==> src/rtl/column_readout_pkg.sv <==
// Shared types and constants for the column readout controller.
// TS_GRAY_EN (optional macro): Gray-coded TS broadcast and LE/TE decode.
package column_readout_pkg;

    typedef enum logic [2:0] {
        ST_IDLE = 3'd0,
        ST_FRZ  = 3'd1,
        ST_RD   = 3'd2,
        ST_SMP  = 3'd3,
        ST_CLR  = 3'd4,
        ST_CHK  = 3'd5
    } state_e;

    typedef struct packed {
        logic [7:0] addr;
        logic [7:0] le;
        logic [7:0] te;
        logic [7:0] tot;
    } hit_word_t;

    localparam int CHK_WAIT = 2;
    localparam int WORD_W   = $bits(hit_word_t);

    function automatic logic [7:0] bin2gray(input logic [7:0] b);
        return b ^ (b >> 1);
    endfunction

    function automatic logic [7:0] gray2bin(input logic [7:0] g);
        logic [7:0] b;
        b[7] = g[7];
        for (int i = 6; i >= 0; i--) begin
            b[i] = b[i+1] ^ g[i];
        end
        return b;
    endfunction

endpackage

==> src/rtl/hit_fifo.sv <==
// First-word-fall-through FIFO for hit words.
// Output reads zero while empty so nothing stale leaks after reset.
module hit_fifo #(
    parameter int DEPTH = 4,
    parameter int WIDTH = 32
) (
    input  logic             clk,
    input  logic             rst,
    input  logic             push,
    input  logic             pop,
    input  logic [WIDTH-1:0] wdata,
    output logic [WIDTH-1:0] rdata,
    output logic             full,
    output logic             empty
);

    localparam int AW = $clog2(DEPTH);

    logic [WIDTH-1:0] mem [DEPTH];
    logic [AW:0]      wr_ptr;
    logic [AW:0]      rd_ptr;
    logic             do_push;
    logic             do_pop;

    assign empty   = (wr_ptr == rd_ptr);
    assign full    = (wr_ptr[AW] != rd_ptr[AW]) &&
                     (wr_ptr[AW-1:0] == rd_ptr[AW-1:0]);
    assign do_push = push & ~full;
    assign do_pop  = pop & ~empty;
    assign rdata   = empty ? '0 : mem[rd_ptr[AW-1:0]];

    // Pointer update; push and pop may both fire on one edge.
    always_ff @(posedge clk or posedge rst) begin
        if (rst) begin
            wr_ptr <= '0;
            rd_ptr <= '0;
        end else begin
            if (do_push) wr_ptr <= wr_ptr + 1'b1;
            if (do_pop)  rd_ptr <= rd_ptr + 1'b1;
        end
    end

    // Storage write; contents are don't-care until pointers cover them.
    always_ff @(posedge clk) begin
        if (do_push) mem[wr_ptr[AW-1:0]] <= wdata;
    end

endmodule

==> src/rtl/column_readout_ctrl.sv <==
// Column readout controller: freeze, read, sample, queue hit words.
// TS_GRAY_EN (optional macro): Gray TS output, Gray-decoded LE/TE.
module column_readout_ctrl
    import column_readout_pkg::*;
#(
    parameter int READ_WAIT  = 2,
    parameter int FIFO_DEPTH = 4
) (
    input  logic        CLK,
    input  logic        RST,
    input  logic        HB,
    input  logic [7:0]  ADDR_OUT_B,
    input  logic [7:0]  TS_LE_B,
    input  logic [7:0]  TS_TE_B,
    output logic [7:0]  TS,
    output logic        FREEZE,
    output logic        READ,
    output logic [31:0] DATA_OUT,
    output logic        DATA_VALID,
    input  logic        DATA_READY
);

    localparam logic [2:0] IDLE = ST_IDLE;
    localparam logic [2:0] FRZ  = ST_FRZ;
    localparam logic [2:0] RD   = ST_RD;
    localparam logic [2:0] SMP  = ST_SMP;
    localparam logic [2:0] CLR  = ST_CLR;
    localparam logic [2:0] CHK  = ST_CHK;

    localparam logic [3:0] RD_LAST  = 4'(READ_WAIT - 1);
    localparam logic [3:0] CHK_LAST = 4'(CHK_WAIT - 1);

    logic [2:0]  state;
    logic [3:0]  wcnt;
    logic [7:0]  ts_cnt;
    logic        hb_s1;
    logic        hb_s2;
    logic        hit_pending;
    logic        fifo_full;
    logic        fifo_empty;
    logic        push;
    logic [7:0]  le_v;
    logic [7:0]  te_v;
    hit_word_t   hit_word;

    assign hit_pending = ~hb_s2;

    // Free-running timestamp counter.
    always_ff @(posedge CLK or posedge RST) begin
        if (RST) ts_cnt <= '0;
        else     ts_cnt <= ts_cnt + 8'd1;
    end

`ifdef TS_GRAY_EN
    assign TS   = bin2gray(ts_cnt);
    assign le_v = gray2bin(~TS_LE_B);
    assign te_v = gray2bin(~TS_TE_B);
`else
    assign TS   = ts_cnt;
    assign le_v = ~TS_LE_B;
    assign te_v = ~TS_TE_B;
`endif

    // Two-flop synchronizer for the asynchronous hit bus; idles high.
    always_ff @(posedge CLK or posedge RST) begin
        if (RST) begin
            hb_s1 <= 1'b1;
            hb_s2 <= 1'b1;
        end else begin
            hb_s1 <= HB;
            hb_s2 <= hb_s1;
        end
    end

    // Assemble the hit word from the inverted pixel buses.
    always_comb begin
        hit_word      = '0;
        hit_word.addr = ~ADDR_OUT_B;
        hit_word.le   = le_v;
        hit_word.te   = te_v;
        hit_word.tot  = te_v - le_v;
    end

    // Readout sequencer; wcnt times the RD and CHK dwell periods.
    always_ff @(posedge CLK or posedge RST) begin
        if (RST) begin
            state <= IDLE;
            wcnt  <= '0;
        end else begin
            case (state)
                IDLE: begin
                    if (hit_pending) state <= FRZ;
                end
                FRZ: begin
                    state <= RD;
                    wcnt  <= '0;
                end
                RD: begin
                    if (wcnt == RD_LAST) begin
                        state <= SMP;
                        wcnt  <= '0;
                    end else begin
                        wcnt <= wcnt + 4'd1;
                    end
                end
                SMP: begin
                    if (!fifo_full) state <= CLR;
                end
                CLR: begin
                    state <= CHK;
                    wcnt  <= '0;
                end
                CHK: begin
                    if (wcnt == CHK_LAST) begin
                        wcnt  <= '0;
                        state <= hit_pending ? RD : IDLE;
                    end else begin
                        wcnt <= wcnt + 4'd1;
                    end
                end
                default: begin
                    state <= IDLE;
                    wcnt  <= '0;
                end
            endcase
        end
    end

    assign FREEZE     = (state != IDLE);
    assign READ       = (state == RD) || (state == SMP);
    assign push       = (state == SMP) && !fifo_full;
    assign DATA_VALID = ~fifo_empty;

    hit_fifo #(
        .DEPTH (FIFO_DEPTH),
        .WIDTH (WORD_W)
    ) u_fifo (
        .clk   (CLK),
        .rst   (RST),
        .push  (push),
        .pop   (DATA_READY),
        .wdata (hit_word),
        .rdata (DATA_OUT),
        .full  (fifo_full),
        .empty (fifo_empty)
    );

endmodule

==> config.mk <==
export PLATFORM = ihp-sg13g2
export DESIGN_NAME = column_readout_ctrl
export DESIGN_NICKNAME = d
export VERILOG_FILES = /design/src/rtl/column_readout_pkg.sv /design/src/rtl/hit_fifo.sv /design/src/rtl/column_readout_ctrl.sv
export SDC_FILE = /design/constraint.sdc
export NUM_CORES = 1
export LEC_CHECK = 0
export BUFFER_PORTS_ARGS = -buffer_cell sg13g2_buf_1
export CORE_MARGIN = 20
export CORE_UTILIZATION = 59
export CTS_CLUSTER_SIZE = 6
export DETAILED_ROUTE_END_ITERATION = 10
export GPL_ROUTABILITY_DRIVEN = 0
export GPL_TIMING_DRIVEN = 0
export HOLD_SLACK_MARGIN = 0.02
export PLACE_DENSITY_LB_ADDON = 0.1
export SYNTH_ARGS = -nofsm -noshare
export SYNTH_HDL_FRONTEND = slang
export SYNTH_SLANG_ARGS = --single-unit
==> constraint.sdc <==
create_clock -name CLK -period 1.4 [get_ports CLK]
set_clock_uncertainty 0.05 [all_clocks]
set_input_delay 0.07 -clock CLK [delete_from_list [all_inputs] [get_ports CLK]]
set_output_delay 0.07 -clock CLK [all_outputs]
set_load 0.02 [all_outputs]
==> impl_results.md, run 1 <==
* Status: complete, but fails checks
* Failing checks: fanout limit, setup timing
* Die area at 36000 um2
* Endpoint, Worst Hold: u_fifo.mem[3][1]$_DFFE_PP_
* Post-synthesis cell type count at 34
* Avg Synthesized Cell Area at 19.4 um2
* Top cells by area, synth: dfrbpq_1 56%, o21ai_1 9.5%, mux4_1 9.2%
* Area Growth Syn to Fin at 57.6%
* Worst Path Buf+Inv at 6
* H-Tree Depth at 5
* Commonest cells post-synth: 151 x dfrbpq_1, 144 x nand2_1, 138 x o21ai_1
* DRC Markers at 0
* Core Area at 21400 um2
* Layout cell share with drive strength beyond 1 at 29.2%
* Final setup vio count at 169
* Final hold viol count at 0
* Worst slew pin tran at 0.312 ns
* Chip height at 190 um
* # Taps at 0
* Vias in the first global route at 7373
* Die W at 190 um
* Non-filler instance count after layout at 1061
* Worst R2R End: u_fifo.mem[2][4]$_DFFE_PP_
* Final net count at 1082
* HP Class: in2reg
* Total grt overflow at 0
* Net Sw Power at 8.21 mW
* Synth area leader: dfrbpq_1
* Yosys top cell area share at 56.0%
* Critical path class: reg2reg
* Number of vias per cell at 7.73
* Initial DRC Count at 1287
* Crit. End Element: flip-flop
* I/O pins at 71
* Most numerous cell in the Yosys netlist: dfrbpq_1
* Max-fanout violation count at 1
* PwrDens at 1220 nW/um2
* Num CTS Buffers at 49
* Crit-path cells: xor2_1, buf_2, nor3_2, nor2_2, nand4_1, buf_4, buf_16, buf_16, buf_16, buf_8, o21ai_1
* Worst setup SP type: flip-flop
* RSZ-0062 raised after global routing: true
* Drt wl/cell at 49.5 um
* Seq/Total Area, Yosys at 56.0%
* CP max stage cell: dfrbpq_1
* Slew Limit Fails at 0
* Req. time, crit path at 1.58 ns
* FF-to-FF setup slack at -0.36 ns
* Fmax at 569 MHz
* Crit-path max FO at 8
* Placed cell count at 912
* Reg2reg start: u_fifo.wr_ptr[0]$_DFFE_PP0P_
* Worst-path clk slew at 0.03 ns
* Routed Antenna Nets at 0
* Combinational Power Share at 41.0%
* Initial Util at 61.6%
* Max clock buf depth at 3
* Leak Pwr at 350 nW
* CTS tree: built
* Clock share of power at 20.9%
* Most used cell, CP: buf_16
* Vias post-DR at 8204
* Clock latency on the worst-skew pair at 0.39 ns
* Largest delay contributor family on the critical path: buffers and inverters
* Hold_sp: TS_LE_B[1]
* Flop pwr share at 38.1%
* First-pass GRT wire length at 62800 um
* Rows at 38
* # diodes at 0
* Antenna violations before repair at 0
* Largest net degree at the start of global routing at 17
* Synth warn at 1
* CP Data Arrival Time at 1.94 ns
* GRT Util Overall at 16.0%
* Switching share of power at 32.4%
* Worst Hold Path Cells at 4
* Slowest stage delay, CP at 0.27 ns
* Total wire length at 52500 um
* # clock sinks at 151
* Min Tclk post-route at 1.76 ns
* Main synth FF type: dfrbpq_1
* Syn Std Cell Area at 13200 um2
* Cells on worst reg2reg path at 11
* CTS root buffer: buf_8
* Port Buffers at 56
* Final cycle utilization of the critical path at 126%
* Final WS setup at -0.358 ns
* Slew headroom at 87.6%
* Max Cap Violations at 0
* Peak supply drop at 20900 uV
* Yosys reg bits at 151
* Post-synthesis instance total at 680
* Setup_tns at -43.64 ns
* TritonRoute pass-1 iters at 5
* Post-DP HPWL at 19900 um
* Cell-internal power at 17.2 mW
[cell families after synthesis]
kind of cell | synth area share, %
other | 0.0549
flip-flops | 56.0
multiplexers | 10.1
AO/OA/AOI/OAI | 10.8
AND/OR/NAND/NOR | 14.2
XOR/XNOR | 3.19
buffers and inverters | 5.68
[power by group through the flow]
| stage | sequential, mW | clock (mW) | combinational [mW] |
|---|---|---|---|
| after floorplan | 8.95 | 0 | 4.31 |
| after global placement | 9.08 | 0 | 5.70 |
| after detailed placement | 9.18 | 0 | 6.02 |
| after CTS | 9.24 | 4.91 | 8.78 |
| after global routing | 9.73 | 5.39 | 10.8 |
| final | 9.68 | 5.30 | 10.4 |
[registers in the layout, indices dropped and copies added (netlist names)]
signal	count
hb_s1	1
state	3
TS	8
hb_s2	1
u_fifo.wr_ptr	3
u_fifo.mem	128
u_fifo.rd_ptr	3
wcnt	4
[what timing repair did]
item                                    4_1_cts  5_1_grt
hold buffers                                 27        0
setup buffers                                34       36
pin swaps                                    23       17
cloned                                        0        0
gates resized for setup                     355       68
hold endpoints to repair                    108        0
endpoints found under the setup margin      170      167
[tightest hold or removal path: stages]
cell and delay, ns:
buf_8 0.06, xnor2_1 0.10, xnor2_1 0.16, o21ai_1 0.09
[metal layers]
layer,part of all wire [%],track usage (%),wire (um),up-vias
Metal5,0.40,0.00969,208,-
Metal4,19,2.79,9970,25
Metal3,36,20.9,19000,1086
Metal2,44,43.2,23400,3981
Metal1,-,-,-,3112
[placed cells by master, fill, tap and decap left out, drive strengths merged, types with 3 or more instances in the layout]
| cell | instances |
|---|---|
| a21oi | 7 |
| nor2 | 8 |
| xor2 | 7 |
| mux2 | 6 |
| nand2 | 144 |
| inv | 23 |
| nor3 | 4 |
| a21o | 3 |
| tiehi | 128 |
| a22oi | 4 |
| dfrbpq | 151 |
| o21ai | 138 |
| nand4 | 7 |
| nand3 | 9 |
| xnor2 | 22 |
| and2 | 32 |
| mux4 | 32 |
| dlygate4sd3 | 27 |
| nand2b | 10 |
| buf | 280 |
| nor2b | 8 |
[through the flow]
step	total power [mW]	setup WS [ns]	area, um2	hold slack (ns)	util [%]
finish	25.4	-0.358	20800	0.105	97.1
global route	25.9	-0.471	20800	0.120	97.1
CTS	22.9	-0.173	20300	0.0252	94.5
detailed placement	15.2	-0.839	14900	0.135	69.5
global placement	14.8	-0.102	14500	0.135	67.8
floorplan	13.3	0.108	14100	0.0708	-
[worst max-delay path by stage]
stage,startpoint,end,cells after the start
floorplan,TS_LE_B[0],u_fifo.mem[0][7]$_DFFE_PP_,8
global placement,u_fifo.rd_ptr[1]$_DFFE_PP0P_,u_fifo.mem[1][4]$_DFFE_PP_,8
detailed placement,u_fifo.rd_ptr[0]$_DFFE_PP0P_,u_fifo.mem[1][6]$_DFFE_PP_,11
CTS,u_fifo.rd_ptr[0]$_DFFE_PP0P_,DATA_OUT[17],10
global route,u_fifo.rd_ptr[1]$_DFFE_PP0P_,u_fifo.mem[1][10]$_DFFE_PP_,12
finish,u_fifo.wr_ptr[0]$_DFFE_PP0P_,u_fifo.mem[2][4]$_DFFE_PP_,11
[final cells by class]
cell class,count,area (um2)
repair buffers,202,4000
clock buffers,49,1500
multi-input cells,452,5420
clock inverters,9,49.0
inverters,14,76.2
plain buffers,56,1450
flip-flops and latches,151,7400
tie cells,128,929
fillers,223,615
Power figures use the tool's default switching activity.
==> run 2, diff against run 1 <==
CTS_BUF_LIST = sg13g2_buf_16   (was unset)
SYNTH_HIERARCHICAL = 1   (was unset)
==> run 2 against run 1 <==
The run still ends with fanout limit, setup timing unresolved. Die area decreased by 0.37%. Critical path depth up 4. First-iteration DRC count is 45% lower. Worst hold slack got worse by 0.0017 ns. Critical path type unchanged. Count of clock-buffer cells in the layout is the same.
==> impl_results.md, run 2 <==
* Status: complete, but fails checks (unchanged)
* Failing checks: fanout limit, setup timing (unchanged)
* Metal3 Use GR at 16.8% (was 20.9%)
* Port Buffers at 70 (was 56)
* Fmax at 567 MHz (was 569 MHz)
* WP depth at 15 (was 11)
* Core Area at 21400 um2 (about the same)
* I/O pins at 71 (unchanged)
* Placed cell count at 763 (was 912)
* Max clock buf depth at 3 (unchanged)
* Rows at 38 (unchanged)
* CP max stage cell: dfrbpq_2 (was dfrbpq_1)
* RSZ-0062 raised after global routing: true (unchanged)
* Worst slew pin tran at 0.317 ns (was 0.312 ns)
* # diodes at 0 (unchanged)
* Vias in the first global route at 6013 (was 7373)
* Slew headroom at 87.4% (was 87.6%)
* Most common cell after layout, fill and taps aside: dfrbpq_1 (unchanged)
* Crit. End Element: flip-flop (unchanged)
* Total chip power at 26.3 mW (was 25.4 mW)
* Yosys top cell area share at 56.2% (was 56.0%)
* Vias post-DR at 6439 (was 8204)
* Post-DP HPWL at 17200 um (was 19900 um)
* Total grt overflow at 0 (unchanged)
* Commonest cells post-synth: 151 x dfrbpq_1, 128 x mux2_1, 37 x inv_1 (was 151 x dfrbpq_1, 144 x nand2_1, 138 x o21ai_1)
* Number of vias per cell at 7.10 (was 7.73)
* Switching share of power at 26.4% (was 32.4%)
* HP Class: in2reg (unchanged)
* Area Growth Syn to Fin at 53.1% (was 57.6%)
* # clock sinks at 151 (unchanged)
* Slew Limit Fails at 0 (unchanged)
* Largest delay contributor family on the critical path: buffers and inverters (unchanged)
* CTS tree: built (unchanged)
* CTS root buffer: buf_16 (was buf_8)
* Final WS setup at -0.364 ns (was -0.358 ns)
* DRC Markers at 0 (unchanged)
* Seq/Total Area, Yosys at 56.2% (was 56.0%)
* Max-fanout violation count at 1 (unchanged)
* Reg2reg start: u_fifo/wr_ptr[2]$_DFFE_PP0P_ (was u_fifo.wr_ptr[0]$_DFFE_PP0P_)
* Dpl cell area at 14900 um2 (about the same)
* Total wire length at 41200 um (was 52500 um)
* Final setup vio count at 166 (was 169)
* Cells on worst reg2reg path at 15 (was 11)
* Clock latency on the worst-skew pair at 0.29 ns (was 0.39 ns)
* Clock share of power at 27.0% (was 20.9%)
* Crit-path max FO at 4 (was 8)
* Largest net degree at the start of global routing at 17 (unchanged)
* Final instance area at 20100 um2 (was 20800 um2)
* Peak supply drop at 22600 uV (was 20900 uV)
* Num CTS Buffers at 49 (unchanged)
* Synth area leader: dfrbpq_1 (unchanged)
* Cell-internal power at 19.4 mW (was 17.2 mW)
* Layout cell share with drive strength beyond 1 at 22.4% (was 29.2%)
* Initial Util at 61.5% (was 61.6%)
* Worst Path Buf+Inv at 8 (was 6)
* PwrDens at 1310 nW/um2 (was 1220 nW/um2)
* Xor/xnor share of the synthesized area at 3.42% (was 3.19%)
* Final cycle utilization of the critical path at 126% (about the same)
* TritonRoute pass-1 iters at 5 (unchanged)
* Largest register FFs at 128 (unchanged)
* Worst-path clk slew at 0.02 ns (was 0.03 ns)
* Final Util at 94.2% (was 97.1%)
* # Taps at 0 (unchanged)
* Worst setup SP type: flip-flop (unchanged)
* Metal4 Resource Use GR at 0.991% (was 2.79%)
* Min Tclk post-route at 1.76 ns (about the same)
* H-Tree Depth at 5 (unchanged)
* Most numerous cell in the Yosys netlist: dfrbpq_1 (unchanged)
* Final net count at 927 (was 1082)
* Crit path from: u_fifo/wr_ptr[2]$_DFFE_PP0P_ (was u_fifo.wr_ptr[0]$_DFFE_PP0P_)
* Setup crit end: u_fifo/wr_ptr[1]$_DFFE_PP0P_ (was u_fifo.mem[2][4]$_DFFE_PP_)
* Post-Place Worst Slack at -0.748 ns (was -0.839 ns)
* Synth warn at 4 (was 1)
* Critical path class: reg2reg (unchanged)
* Non-filler instance count after layout at 907 (was 1061)
* Net Sw Power at 6.95 mW (was 8.21 mW)
* Post-synthesis instance total at 538 (was 680)
* Most used cell, CP: buf_1 (was buf_16)
* Drt wl/cell at 45.5 um (was 49.5 um)
* Initial DRC Count at 713 (was 1287)
* Top cells by area, synth: dfrbpq_1 56%, mux2_1 18%, mux4_1 9.3% (was dfrbpq_1 56%, o21ai_1 9.5%, mux4_1 9.2%)
* Post-synthesis simple-gate area fraction at 6.41% (was 14.2%)
* Chip height at 189 um (was 190 um)
* Complex-gate fraction of the synthesized area at 2.55% (was 10.8%)
* Commonest non-fill, non-tap cells in the layout: 146 x dfrbpq_1, 128 x mux2_1, 128 x tiehi (was 150 x dfrbpq_1, 138 x o21ai_1, 128 x tiehi)
* Crit-path cells: xor2_1, and3_2, nor2_2, nand2_2, inv_4, nand2_2, buf_1, buf_1, buf_1, buf_1, buf_1, buf_1, buf_2, nor2_2, xor2_1 (was xor2_1, buf_2, nor3_2, nor2_2, nand4_1, buf_4, buf_16, buf_16, buf_16, buf_8, o21ai_1)
* Die W at 189 um (was 190 um)
* Leak Pwr at 366 nW (was 350 nW)
* Die area at 35800 um2 (was 36000 um2)
* FF-to-FF setup slack at -0.36 ns (about the same)
* Yosys reg bits at 151 (unchanged)
* Slowest stage delay, CP at 0.21 ns (was 0.27 ns)
* Req. time, crit path at 1.51 ns (was 1.58 ns)
* Antenna violations before repair at 0 (unchanged)
* Largest family of logic cells by synthesized area: multiplexers (was simple AND/OR/NAND/NOR gates)
* First-pass GRT wire length at 49000 um (was 62800 um)
* Max Cap Violations at 0 (unchanged)
* Syn Std Cell Area at 13200 um2 (about the same)
* Routed Antenna Nets at 0 (unchanged)
* GRT Util Overall at 12.4% (was 16.0%)
* Multiplexer share of the synthesized area at 26.9% (was 10.1%)
* Metal2 usage at 33.7% (was 43.2%)
* Main synth FF type: dfrbpq_1 (unchanged)
* Avg Synthesized Cell Area at 24.4 um2 (was 19.4 um2)
* GRT busiest layer: Metal2 (unchanged)
* Flop pwr share at 35.1% (was 38.1%)
* CP Data Arrival Time at 1.88 ns (was 1.94 ns)
* Post-synthesis cell type count at 32 (was 34)
* Combinational Power Share at 38.0% (was 41.0%)
* Final hold viol count at 0 (unchanged)
* Worst R2R End: u_fifo/wr_ptr[1]$_DFFE_PP0P_ (was u_fifo.mem[2][4]$_DFFE_PP_)
-- run 2: cell count changes after synthesis, sizes merged, moves of 2 or more --
cell    change
nor2        +2
nor3        -2
o21ai     -125
nand2     -128
inv        +23
a22oi       -3
nand2b      -2
a21oi       +6
a221oi      +2
nand4       -6
xor2        +2
buf        -31
and2        +3
mux2      +122
-- run 2: timing repair --
item	CTS	global route
setup buffers	57	34
gates resized for setup	196	78
endpoints found under the setup margin	164	164
endpoints found under the hold margin	39	0
hold buffers	12	0
pin swaps	8	9
-- run 2: power groups by stage --
| stage | Combinational [mW] | Clock (mW) | Sequential [mW] |
|---|---|---|---|
| finish | 10.0 | 7.09 | 9.23 |
| global route | 10.4 | 7.25 | 9.31 |
| CTS | 8.23 | 6.88 | 8.96 |
| detailed placement | 5.85 | 0 | 8.97 |
| floorplan | 4.42 | 0 | 8.72 |
| global placement | 5.58 | 0 | 8.87 |
-- run 2: area by class of cell --
type	instances	area, um2
tie	128	929
clock buffer	49	2220
multi-input combinational	318	5230
sequential	151	7410
buffer	24	824
fill	326	1240
inverter	37	234
timing repair buffer	190	3240
clock inverter	10	54.4
-- run 2: worst min path at each step --
stage,slack (ns),startpoint,cells past startpoint,endpoint
floorplan,0.07,HB,1,hb_s1$_DFF_PP1_
global placement,0.13,HB,2,hb_s1$_DFF_PP1_
detailed placement,0.14,hb_s1$_DFF_PP1_,0,hb_s2$_DFF_PP1_
CTS,0.05,TS_TE_B[3],3,u_fifo/mem[1][11]$_DFFE_PP_
global route,0.09,TS_LE_B[7],3,u_fifo/mem[3][23]$_DFFE_PP_
finish,0.10,TS_LE_B[7],3,u_fifo/mem[3][23]$_DFFE_PP_
-- run 2: cells by family after synthesis --
family,after synthesis
mux,160
flops,151
simple gates,94
buf+inv,68
compound gates,33
xor+xnor,31
other cells,1
-- run 2: worst reg2reg max path, delay by kind of cell (launching register included) --
family | cells | stage delay (ns)
flip-flops | 1 | 0.21
buffers and inverters | 8 | 0.66
XOR/XNOR | 2 | 0.31
AND/OR/NAND/NOR | 5 | 0.40
-- run 2: layer usage --
metal / wire [um] / vias up
Metal1: - / 2650
Metal2: 21500 / 3212
Metal3: 14900 / 563
Metal4: 4810 / 14
Metal5: 59 / -
-- run 2: stage by stage --
step	TNS, ns	hold WS (ns)
6_report	-40.24	0.103
4_1_cts	-8.69	0.0529
2_1_floorplan	-1.57	0.0708
5_1_grt	-52.01	0.0876
3_3_place_gp	-18.28	0.134
3_5_place_dp	-82.45	0.136
==> run 3, diff against run 2 <==
BUFFER_PORTS_ARGS = -buffer_cell sg13g2_buf_2   (was -buffer_cell sg13g2_buf_1)
TNS_END_PERCENT = 50   (was unset)
==> run 3 against run 2 <==
The flow still finishes with violations (fanout limit, setup timing). Count of clock-buffer cells in the layout unchanged. Via count shrank 2.4%. Power shrank 3.1%. Final cell count is 2.5% lower. Critical path type unchanged. Clock power hardly changed. Wire length shrank 1.6%. Combinational power down 8%. Maximum frequency grew 6.7%.
==> impl_results.md, run 3 (synthesis results as in run 2) <==
* GRT Util Overall at 12.5% (was 12.4%)
* Final Hold Slack at 0.0839 ns (was 0.103 ns)
* Non-filler instance count after layout at 884 (was 907)
* CP max stage cell: mux2_1 (was dfrbpq_2)
* CP Data Arrival Time at 1.76 ns (was 1.88 ns)
* Most common cell after layout, fill and taps aside: dfrbpq_1 (unchanged)
* Worst-path clk slew at 0.02 ns (about the same)
* Crit-path max FO at 5 (was 4)
* Port Buffers at 70 (unchanged)
* Worst Path Buf+Inv at 4 (was 8)
* Max Cap Violations at 0 (unchanged)
* Placed cell count at 764 (was 763)
* Area Growth Syn to Fin at 50.4% (was 53.1%)
* Final setup vio count at 163 (was 166)
* Initial DRC Count at 711 (was 713)
* Crit. End Element: flip-flop (unchanged)
* Setup_tns at -28.64 ns (was -40.24 ns)
* DRC Markers at 0 (unchanged)
* Antenna violations before repair at 0 (unchanged)
* Final net count at 904 (was 927)
* # diodes at 0 (unchanged)
* Final WS setup at -0.253 ns (was -0.364 ns)
* TritonRoute pass-1 iters at 5 (unchanged)
* Status: complete, but fails checks (unchanged)
* RSZ-0062 raised after global routing: true (unchanged)
* Vias post-DR at 6286 (was 6439)
* Dpl cell area at 15000 um2 (was 14900 um2)
* Post-Place Worst Slack at -0.561 ns (was -0.748 ns)
* Total wire length at 40600 um (was 41200 um)
* Total chip power at 25.5 mW (was 26.3 mW)
* Max clock buf depth at 3 (unchanged)
* CTS root buffer: buf_16 (unchanged)
* Slowest stage delay, CP at 0.20 ns (was 0.21 ns)
* Largest register FFs at 128 (unchanged)
* Max-fanout violation count at 1 (unchanged)
* Core Area at 21400 um2 (unchanged)
* PwrDens at 1290 nW/um2 (was 1310 nW/um2)
* Slew Limit Fails at 0 (unchanged)
* Largest delay contributor family on the critical path: simple AND/OR/NAND/NOR gates (was buffers and inverters)
* Routed Antenna Nets at 0 (unchanged)
* Die area at 35800 um2 (unchanged)
* # Taps at 0 (unchanged)
* Post-DP HPWL at 16900 um (was 17200 um)
* Total grt overflow at 0 (unchanged)
* I/O pins at 71 (unchanged)
* First-pass GRT wire length at 49800 um (was 49000 um)
* Fmax at 605 MHz (was 567 MHz)
* Vias in the first global route at 6027 (was 6013)
* Commonest non-fill, non-tap cells in the layout: 146 x dfrbpq_1, 128 x mux2_1, 128 x tiehi (unchanged)
* Peak supply drop at 8960 uV (was 22600 uV)
* Critical path class: reg2reg (unchanged)
* Initial Util at 61.5% (unchanged)
* Leak Pwr at 368 nW (was 366 nW)
* Slew headroom at 85.3% (was 87.4%)
* Worst setup SP type: flip-flop (unchanged)
* Worst slew pin tran at 0.369 ns (was 0.317 ns)
* Number of vias per cell at 7.11 (was 7.10)
* Drt wl/cell at 45.9 um (was 45.5 um)
* Crit-path cells: xor2_1, and3_2, nor2_2, nand2_2, inv_4, nand3_1, a21oi_2, buf_8, buf_1, buf_2, mux2_1 (was xor2_1, and3_2, nor2_2, nand2_2, inv_4, nand2_2, buf_1, buf_1, buf_1, buf_1, buf_1, buf_1, buf_2, nor2_2, xor2_1)
* Final hold viol count at 0 (unchanged)
* # clock sinks at 151 (unchanged)
* Largest net degree at the start of global routing at 17 (unchanged)
* Die W at 189 um (unchanged)
* Req. time, crit path at 1.50 ns (was 1.51 ns)
* Chip height at 189 um (unchanged)
* Final Util at 92.5% (was 94.2%)
* Clock latency on the worst-skew pair at 0.29 ns (about the same)
* CTS tree: built (unchanged)
* Num CTS Buffers at 49 (unchanged)
* Failing checks: fanout limit, setup timing (unchanged)
* HP Class: in2reg (unchanged)
* Rows at 38 (unchanged)
* Final cycle utilization of the critical path at 118% (was 126%)
* Layout cell share with drive strength beyond 1 at 25.5% (was 22.4%)
* Final instance area at 19800 um2 (was 20100 um2)
* Min Tclk post-route at 1.65 ns (was 1.76 ns)
* H-Tree Depth at 5 (unchanged)
run 3: cell types whose count changed in the layout (fill, tap and decap cells not counted), moves of 9 or more:
| cell | before | now |
|---|---|---|
| buf_1 | 87 | 30 |
| buf_2 | 19 | 65 |
| and2_1 | 18 | 27 |
| and2_2 | 17 | 8 |
| buf_8 | 55 | 41 |
run 3: worst min-delay path, stage by stage:
cell	delay, ns
buf_2	0.07
inv_1	0.10
mux2_1	0.14
run 3: final timing paths:
| check | start | end | slack, ns | cells past startpoint |
|---|---|---|---|---|
| setup reg to reg | u_fifo/wr_ptr[2]$_DFFE_PP0P_ | u_fifo/mem[3][0]$_DFFE_PP_ | -0.25 | 11 |
| min in group asynchronous | RST | u_fifo/wr_ptr[1]$_DFFE_PP0P_ | 0.13 | 2 |
| setup / recovery | u_fifo/wr_ptr[2]$_DFFE_PP0P_ | u_fifo/mem[3][0]$_DFFE_PP_ | -0.25 | 11 |
| max in group asynchronous | RST | TS[3]$_DFF_PP0_ | 0.75 | 4 |
| hold / removal | TS_LE_B[4] | u_fifo/mem[3][20]$_DFFE_PP_ | 0.08 | 3 |
| hold reg to reg | hb_s1$_DFF_PP1_ | hb_s2$_DFF_PP1_ | 0.15 | 0 |
run 3: final cells by class:
class                      count  area (um2)
buffer                        24         758
clock buffer                  49        2220
clock inverter                10        54.4
fill                         401        1600
inverter                      37         216
multi-input combinational    318        5210
sequential                   151        7410
tie                          128         929
timing repair buffer         167        2980
run 3: metal layers:
metal,up-vias,part of all wire (%),wire (um),GRT usage (%)
Metal5,-,0.044,18,0
Metal2,3172,54,21800,34.8
Metal1,2605,-,-,-
Metal4,4,10,4140,0.991
Metal3,505,36,14700,16.6
run 3: report_power, final:
| part | total, mW | internal [mW] | switching [mW] |
|---|---|---|---|
| sequential | 9.24 | 8.31 | 0.925 |
| combinational | 9.18 | 5.33 | 3.85 |
| clock | 7.09 | 5.09 | 2.00 |
| total | 25.5 | 18.7 | 6.78 |
run 3: timing repair:
action,4_1_cts,5_1_grt
hold buffers,13,0
endpoints found under the setup margin,164,165
pin swaps,6,10
setup buffers,48,15
endpoints found under the hold margin,45,0
resized for setup,158,44
